`src/rtl/sky130_as_sc_hs__chartest.sv`:
```
// Cell characterisation sequencer: shifts a test vector in serially, holds it on the
// cell inputs for SETTLE cycles, captures the cell outputs and shifts them back out.
module sky130_as_sc_hs__chartest #(
    parameter int N      = 8,
    parameter int SETTLE = 4
) (
    input  logic         CLK,
    input  logic         RST,
    input  logic         START,
    input  logic         SI,
    output logic [N-1:0] VEC,
    input  logic [N-1:0] RES,
    output logic         SO,
    output logic         BUSY,
    output logic         DONE
);

    localparam int MAXC = (N > SETTLE) ? N : SETTLE;
    localparam int CW   = $clog2(MAXC + 1);

    localparam logic [CW-1:0] IN_LAST    = CW'(N - 1);
    localparam logic [CW-1:0] APPLY_LAST = CW'(SETTLE - 1);
    localparam logic [CW-1:0] DONE_AT    = CW'(N - 2);

    typedef enum logic [1:0] {
        IDLE      = 2'd0,
        SHIFT_IN  = 2'd1,
        APPLY     = 2'd2,
        SHIFT_OUT = 2'd3
    } state_t;

    state_t        state, state_next;
    logic [CW-1:0] cnt, cnt_next;
    logic [N-2:0]  shreg;
    logic [N-2:0]  cap;
    logic [N-1:0]  in_word;
    logic          last_in, last_apply, last_out;

    // The newest SI bit joins the top; after N samples the first bit sits at bit 0.
    assign in_word    = {SI, shreg};
    assign last_in    = (cnt == IN_LAST);
    assign last_apply = (cnt == APPLY_LAST);
    assign last_out   = (cnt == IN_LAST);
    assign BUSY       = (state != IDLE);

    always_ff @(posedge CLK or posedge RST) begin
        if (RST) begin
            state <= IDLE;
            cnt   <= '0;
        end else begin
            state <= state_next;
            cnt   <= cnt_next;
        end
    end

    always_comb begin
        state_next = state;
        cnt_next   = cnt;
        case (state)
            IDLE: begin
                cnt_next = '0;
                if (START) state_next = SHIFT_IN;
            end
            SHIFT_IN: begin
                if (last_in) begin
                    state_next = APPLY;
                    cnt_next   = '0;
                end else begin
                    cnt_next = cnt + CW'(1);
                end
            end
            APPLY: begin
                if (last_apply) begin
                    state_next = SHIFT_OUT;
                    cnt_next   = '0;
                end else begin
                    cnt_next = cnt + CW'(1);
                end
            end
            SHIFT_OUT: begin
                if (last_out) begin
                    state_next = IDLE;
                    cnt_next   = '0;
                end else begin
                    cnt_next = cnt + CW'(1);
                end
            end
            default: begin
                state_next = IDLE;
                cnt_next   = '0;
            end
        endcase
    end

    // SI and RES are only looked at on their own sample edges, so X elsewhere stays out.
    always_ff @(posedge CLK or posedge RST) begin
        if (RST) begin
            shreg <= '0;
            cap   <= '0;
            VEC   <= '0;
            SO    <= 1'b0;
            DONE  <= 1'b0;
        end else begin
            case (state)
                SHIFT_IN: begin
                    shreg <= in_word[N-1:1];
                    if (last_in) VEC <= in_word;
                end
                APPLY: begin
                    if (last_apply) begin
                        cap <= RES[N-1:1];
                        SO  <= RES[0];
                    end
                end
                SHIFT_OUT: begin
                    if (last_out) begin
                        SO   <= 1'b0;
                        DONE <= 1'b0;
                    end else begin
                        SO   <= cap[0];
                        cap  <= cap >> 1;
                        DONE <= (cnt == DONE_AT);
                    end
                end
                default: begin
                    SO   <= 1'b0;
                    DONE <= 1'b0;
                end
            endcase
        end
    end

endmodule

```
`config.mk`:
```
export PLATFORM = ihp-sg13g2
export DESIGN_NAME = sky130_as_sc_hs__chartest
export DESIGN_NICKNAME = d
export VERILOG_FILES = /design/src/rtl/sky130_as_sc_hs__chartest.sv
export SDC_FILE = /design/constraint.sdc
export NUM_CORES = 1
export LEC_CHECK = 0
export BUFFER_PORTS_ARGS = -buffer_cell sg13g2_buf_2
export CORE_AREA = 22 22 88 91
export DETAILED_ROUTE_END_ITERATION = 12
export DIE_AREA = 0 0 110 113
export HOLD_SLACK_MARGIN = 0.06
export PLACE_DENSITY = 0.8
export SYNTH_ARGS = -nofsm -noshare
export SYNTH_HDL_FRONTEND = slang
export SYNTH_SLANG_ARGS = --single-unit
```
`constraint.sdc`:
```
create_clock -name CLK -period 2.3 [get_ports CLK]
set_input_delay 0.575 -clock CLK [delete_from_list [all_inputs] [get_ports CLK]]
set_output_delay 0.575 -clock CLK [all_outputs]
set_load 0.01 [all_outputs]
```
# == Word-level counts from Yosys, hierarchy flattened ==
# Cells that the tools add are included.
# word_totals
in_bits,12
out_inout_bits,11
ff_bits,30
elab_cells,45
# classes
n_reduce_logical,9
bitwise_logic,1
muxes,16
n_addsub,1
n_eq_ne,11
# op_table
op,n
$mux 7,2
$pmux 7 s2,1
$pmux 4 s3,1
$ne 2x2->1 const B,5
$eq 4x3->1 const B,2
$mux 2,4
$mux 4,2
$pmux 2 s4,1
$add 4x1->4 const B,1
$eq 2x2->1 const B,2
$eq 4x2->1 const B,1
$reduce_and 2->1,2
$reduce_and 4->1,1
$reduce_bool 2->1,2
$reduce_or 2->1,2
$mux 1,3
$pmux 1 s3,1
$reduce_and 3->1,1
$eq 2x1->1 const B,1
$logic_not 2->1,1
$pmux 1 s2,1
$not 1->1,1

# == Logic depth before layout (Yosys ltp) ==
# Gate-level depths: netlist (run 1).
# depth
word_depth,3
depth_mapped,6
depth_no_buf,4

# == Worst setup path after synthesis (run 1) ==
# Ideal clock, no wire load.
# synth_timing
path_type,reg2out
start,reg state[1]
end,out BUSY
stages_incl_launch_ff,4
t_arrival_ns,0.450
path_buffers,1
path_slack_ns,1.275
path_cell_list,dfrbpq_1 -> buf_4 -> nor2_1 -> inv_1
# synth_via
elab_chain_cells,1
# synth_lines
element,line,rtl
from (decl),32,"state_t state, state_next;"
from (signal assigned),51,state <= state_next;
$reduce_bool 2->1,44,assign BUSY = (state != IDLE);
to (decl),14,"output logic BUSY,"
# Every way passes these cells.

# == Final worst setup path (run 1) ==
# layout_timing
start,reg state[0]
end,out BUSY
# Same word-level chain as after synthesis.

==> impl_metrics.tcl, run 1 <==
set metrics [dict create \
    firstDrtPassIters 4 \
    p_leak_nw 126.2 \
    fmax_ghz 0.7200 \
    postSynthAreaPerCell_sq_um 23.50 \
    drv_cap 0 \
    core_area_sq_um 4474 \
    critPathBufInv 2 \
    period_minus_slack_ns 1.389 \
    crit_family "flip-flops" \
    place_inst 128 \
    crit_path_max_fanout 7 \
    cp_cell_sequence "nor2_1 -> inv_1 -> buf_2" \
    viasPerCell 6.036 \
    diodes 0 \
    yosysTopAreaCell "dfrbpq_1" \
    fin_nets 151 \
    min-delay-start "cap[6]" \
    pwr-share-comb_pct 28.4 \
    r2r_start "cnt[0]" \
    tns_ns 0 \
    cts_buffer_depth 2 \
    cts.clk_slew.worst_paths_ns 0.05 \
    numCtsBuffers 9 \
    grt_pass1_wl_microns 5616 \
    critPathArrivalTime_ns 0.81 \
    finalHoldViolations 0 \
    detailed_place_hpwl_microns 2669 \
    clk_latency_ns 0.23 \
    yosys_warnings 1 \
    die_w_microns 110 \
    die_y_microns 113 \
    vias 839 \
    slew_headroom_pct 90.14 \
    drc 0 \
    nWellTaps 0 \
    cts.sink_count 30 \
    grt_pass1_vias 903 \
    p_int_mw 1.462 \
    powerDensity_nw_per_um2 702.9 \
    synth_area_sq_um 2420 \
    drtIter0Drc 34 \
    cts_setup_buffers 0 \
    fin_skew_ns 0.007792 \
    synth_fp_nets 115 \
    worstMarginPinSlew_ns 0.2473 \
    cp_slowest_cell "dfrbpq_1" \
    avgRoutedWirePerCell_microns 25.04 \
    switchingPower_mw 0.4377 \
    hold_buffers 0 \
    drv_fanout 0 \
    power_frac_seq_pct 61.7 \
    synthTopCellsByArea "dfrbpq_1 61%, mux2_1 22%, nand2_1 1.8%" \
    die_area_sq_um 12430 \
    status "completed" \
    yosysMostFrequentCell "dfrbpq_1" \
    timing.hold.ws_ns 0.2869 \
    h-tree-depth 3 \
    cp_slowest_stage_delay_ns 0.25 \
    grt_max_degree 9 \
    start_util_pct 54.10 \
    finalSetupViolCount 0 \
    slew_violations 0 \
    critPathCaptureType "output pin" \
    crit_type "reg2out" \
    fin_crit_sh_pct 60.39 \
    worstSetupStartpointType "flop" \
    yosys-top-cells-count "30 x dfrbpq_1, 29 x mux2_1, 6 x nand2_1" \
    clockRootBuffer "buf_2" \
    hold_class "reg2reg" \
    area_growth_pct 11.69 \
    postCtsResizedCells 0 \
    rows 18 \
    grt-ovfl-total 0 \
    io-pin-count 23 \
    fin_cells 139 \
    drive_gt1_share_pct 25.18 \
    gp_congestion 0.5039 \
    synthFlopType "dfrbpq_1" \
    ys_seq_area_share_pct 60.72 \
    rsz0062_at_grt "no" \
    antenna_left 0 \
    ir_drop_v 0.004009 \
    port_buffers 22 \
    synthCells 103 \
    swShare_pct 23.03 \
    yosys_register_bits 30 \
    cp.required_ns 1.73 \
    antenna_found_initial 0 \
    netlist.area_leader.share_pct 60.72 \
    crit_start "state[0]" \
    utilization_pct 60.42 \
    cts_tree "built" \
    clkPwrFrac_pct 9.9 \
    finalWirelength_microns 3480 \
    grtUsageTotal_pct 4.308 \
    ys_types 21 \
]
## sequential cells by signal (all words and copies together) (netlist names)
register  count
VEC           8
cap           7
shreg         7
cnt           4
state         2
DONE          1
SO            1
## worst min-delay path, cell delays in order, from the launching register on
cell	delay [ns]
dfrbpq_1	0.19
nand2_1	0.03
nand2_1	0.04
## final cells by class
type / instances / area, sq um
clock buffers: 9 / 81.65
clock inverters: 2 / 10.89
fillers: 221 / 1771
flip-flops and latches: 30 / 1470
repair buffers: 28 / 243.1
inverters: 6 / 34.47
multi-input cells: 64 / 863.7
## power by group through the flow
stage	Clock [mW]	Combinational (mW)	Sequential, mW
floorplan	0	0.424	1.16
global placement	0	0.533	1.17
detailed placement	0	0.547	1.18
CTS	0.193	0.548	1.17
global route	0.211	0.593	1.19
finish	0.188	0.540	1.17
## metrics by stage
stage               setup WS [ns]  cell area [sq um]  total power, mW
CTS                        0.9006               2703            1.916
detailed placement         0.9743               2611            1.731
global route               0.8435               2703            1.998
finish                     0.9111               2703            1.900
floorplan                  0.9988               2420            1.582
global placement            1.020               2611            1.706
## final timing paths
path                       endpoint  slack, ns  depth (start not counted)
max                            BUSY       0.91                          3
min                          cap[6]       0.29                          2
max reg2reg                  VEC[0]       0.99                          4
min reg2reg                  cap[6]       0.29                          2
max in group asynchronous    cap[2]       1.22                          4
min in group asynchronous    cnt[0]       0.77                          3
## kinds of logic after synthesis
group | count (synthesis) | share of synthesized area [%]
muxes | 29 | 21.74
buffers and inverters | 9 | 3.598
and+or+nand+nor | 24 | 8.771
DFF | 30 | 60.72
AOI/OAI and AO/OA | 9 | 3.970
xor gates and xnor gates | 2 | 1.199
## layout by cell type (no fill, tap or decap)
master / instances
nor2b_1: 1
o21ai_1: 4
buf_1: 6
nor4_1: 1
nor2_1: 5
buf_2: 31
inv_2: 1
xnor2_1: 2
nand2_2: 1
nand2b_1: 2
nand2_1: 6
a22oi_1: 2
nor2_2: 2
dfrbpq_1: 30
and2_1: 1
inv_1: 7
and3_1: 1
nand3b_1: 1
a21o_1: 3
mux2_1: 29
nand3_1: 3
## layer usage
metal   wire length (microns)  part of all wire, %  up-vias  GRT usage [%]
Metal1                      -                    -      448              -
Metal2                   1947                   56      383          11.30
Metal3                   1513                   43        8          6.626
Metal4                     19                 0.55        0              0
Metal5                      0                    0        -              0
Power figures use the tool's default switching activity.
==> run 2: changes to the inputs <==
--- a/config.mk
+++ b/config.mk
@@ -5,12 +5,13 @@
 export SDC_FILE = /design/constraint.sdc
 export NUM_CORES = 1
 export LEC_CHECK = 0
+export ABC_AREA = 1
 export BUFFER_PORTS_ARGS = -buffer_cell sg13g2_buf_2
-export CORE_AREA = 22 22 88 91
+export CORE_AREA = 22 22 94 90
 export DETAILED_ROUTE_END_ITERATION = 12
-export DIE_AREA = 0 0 110 113
+export DIE_AREA = 0 0 116 112
 export HOLD_SLACK_MARGIN = 0.06
-export PLACE_DENSITY = 0.8
+export PLACE_DENSITY = 0.77
 export SYNTH_ARGS = -nofsm -noshare
 export SYNTH_HDL_FRONTEND = slang
 export SYNTH_SLANG_ARGS = --single-unit
==> constraint.sdc (replaced) <==
create_clock -name CLK -period 1.4 [get_ports CLK]
set_input_delay 0.35 -clock CLK [delete_from_list [all_inputs] [get_ports CLK]]
set_output_delay 0.35 -clock CLK [all_outputs]
set_load 0.01 [all_outputs]
==> impl_metrics.tcl, run 2 <==
set metrics [dict create \
    worstSetupStartpointType "flop" \
    p_leak_nw 125.8 \
    yosys_warnings 1 \
    diodes 0 \
    area_growth_pct 14.49 \
    dr_wl_metal4_microns 102 \
    clk_latency_ns 0.21 \
    grtUsageTotal_pct 4.432 \
    metal3_length_microns 1568 \
    drt-metal2-wl_microns 2125 \
    fin_cells 188 \
    top_register "VEC" \
    drc 0 \
    grt_pass1_wl_microns 6170 \
    regArea_sq_um 1470 \
    firstDrtPassIters 4 \
    postCtsResizedCells 0 \
    cts.clk_slew.worst_paths_ns 0.04 \
    hold_class "reg2reg" \
    postSynthAreaPerCell_sq_um 16.63 \
    yosys_register_bits 30 \
    io-pin-count 23 \
    numCtsBuffers 9 \
    tns_ns 0 \
    synthCells 149 \
    cts.sink_count 30 \
    yosys-top-cells-count "30 x dfrbpq_1, 30 x o21ai_1, 27 x nand2_1" \
    vias 1038 \
    antenna_found_initial 0 \
    netlist.area_leader.share_pct 59.30 \
    finalHoldViolations 0 \
    finalWirelength_microns 3795 \
    viasPerCell 5.521 \
    yosysTopAreaCell "dfrbpq_1" \
    critPathCaptureType "flop" \
    clockRootBuffer "buf_4" \
    finalSetupViolCount 0 \
    drv_cap 0 \
    ys_seq_area_share_pct 59.30 \
    synthFlopType "dfrbpq_1" \
    gp_congestion 0.4977 \
    rsz0062_at_grt "no" \
    grt_pass1_vias 1052 \
    fillers 245 \
    die_area_sq_um 12990 \
    synth_area_sq_um 2478 \
    detailed_place_hpwl_microns 2987 \
    drv_fanout 0 \
    ir_drop_v 0.009277 \
    place_inst 177 \
    die_y_microns 112 \
    h-tree-depth 3 \
    status "completed" \
    fin_skew_ns 0.002650 \
    port_buffers 22 \
    fmax_ghz 0.8705 \
    core_area_sq_um 4596 \
    crit_type "reg2reg" \
    grt_max_degree 9 \
    period_minus_slack_ns 1.149 \
    critPathArrivalTime_ns 1.22 \
    slew_headroom_pct 90.83 \
    cts_setup_buffers 0 \
    reg.largest.list "VEC x8, cap x7, shreg x7" \
    cp.required_ns 1.47 \
    drive_gt1_share_pct 23.94 \
    fin_nets 200 \
    drtIter0Drc 58 \
    worstMarginPinSlew_ns 0.2300 \
    nWellTaps 0 \
    start_util_pct 53.93 \
    avgRoutedWirePerCell_microns 20.19 \
    crit_path_max_fanout 7 \
    cts_buffer_depth 2 \
    die_w_microns 116 \
    largest_register_ffs 8 \
    grt-ovfl-total 0 \
    fin_crit_sh_pct 82.06 \
    slew_violations 0 \
    cts_tree "built" \
    synthTopCellsByArea "dfrbpq_1 59%, o21ai_1 11%, nand2_1 7.9%" \
    ys_types 21 \
    hold_buffers 0 \
    final_cell_mix "30 x dfrbpq_1, 30 x o21ai_1, 27 x nand2_1" \
    powerDensity_nw_per_um2 1066 \
    rows 17 \
    multi_input_area_sq_um 820.1 \
    synth_fp_nets 161 \
    antenna_left 0 \
]
[run 2: changes by cell type after synthesis, sizes merged, moves of 2 or more]
cell	before	now
a21o	3	0
a21oi	0	3
a22oi	2	0
inv	6	23
mux2	29	0
nand2	7	33
nand2b	2	11
o21ai	4	30
[run 2: path summary, 6_finish.rpt]
check                           slack, ns      to  startpoint  depth (start not counted)
worst max-delay path                 0.25  cap[3]    state[1]                          6
worst min-delay path                 0.29  VEC[0]      VEC[0]                          2
worst max register to register       0.25  cap[3]    state[1]                          6
worst min register to register       0.29  VEC[0]      VEC[0]                          2
max in group asynchronous            0.64  cap[0]         RST                          3
min in group asynchronous            0.46  cap[3]         RST                          2
[run 2: through the flow]
step	utilization [%]	total power, mW	area [sq um]	hold slack, ns	setup slack (ns)
after floorplan	-	2.371	2478	0.2679	0.3238
after global placement	58.67	2.577	2696	0.2738	0.3754
after detailed placement	58.67	2.613	2696	0.2773	0.2691
after CTS	61.75	3.049	2838	0.2873	0.2606
after global routing	61.75	3.207	2838	0.3054	0.1482
final	61.75	3.026	2838	0.2870	0.2512
[run 2: power by group]
group / switching, mW / total, mW / internal [mW]
combinational: 0.450 / 0.772 / 0.322
sequential: 0.133 / 1.82 / 1.69
clock: 0.192 / 0.431 / 0.239
total: 0.775 / 3.03 / 2.25
[run 2: logic make-up (layout without fill, tap and decap cells)]
kind of cell / after synthesis / in the layout / share of synthesized area [%]
AO/OA/AOI/OAI: 33 / 33 / 12.08
flip-flops: 30 / 30 / 59.30
buffers and inverters: 27 / 66 / 7.613
XOR/XNOR: 1 / 1 / 0.5857
AND/OR/NAND/NOR: 58 / 58 / 20.42
[run 2: layer usage]
layer,track usage (%),vias up,part of all wire [%]
Metal4,0,0,2.7
Metal3,6.548,20,41
Metal1,-,569,-
Metal5,0,-,0
Metal2,11.97,449,56
[run 2: cell type report]
cell class              count  area share, %
clock buffers               9          4.604
clock inverters             2         0.3836
inverters                  23          4.731
multi-input cells          92          28.90
flip-flops and latches     30          51.79
repair buffers             32          9.591
[run 2: critical path, stage by stage (launching register included)]
cell,delay [ns]
dfrbpq_1,0.23
nor2b_2,0.17
nand3_1,0.17
nand2_2,0.13
buf_1,0.17
nand2b_1,0.09
o21ai_1,0.05
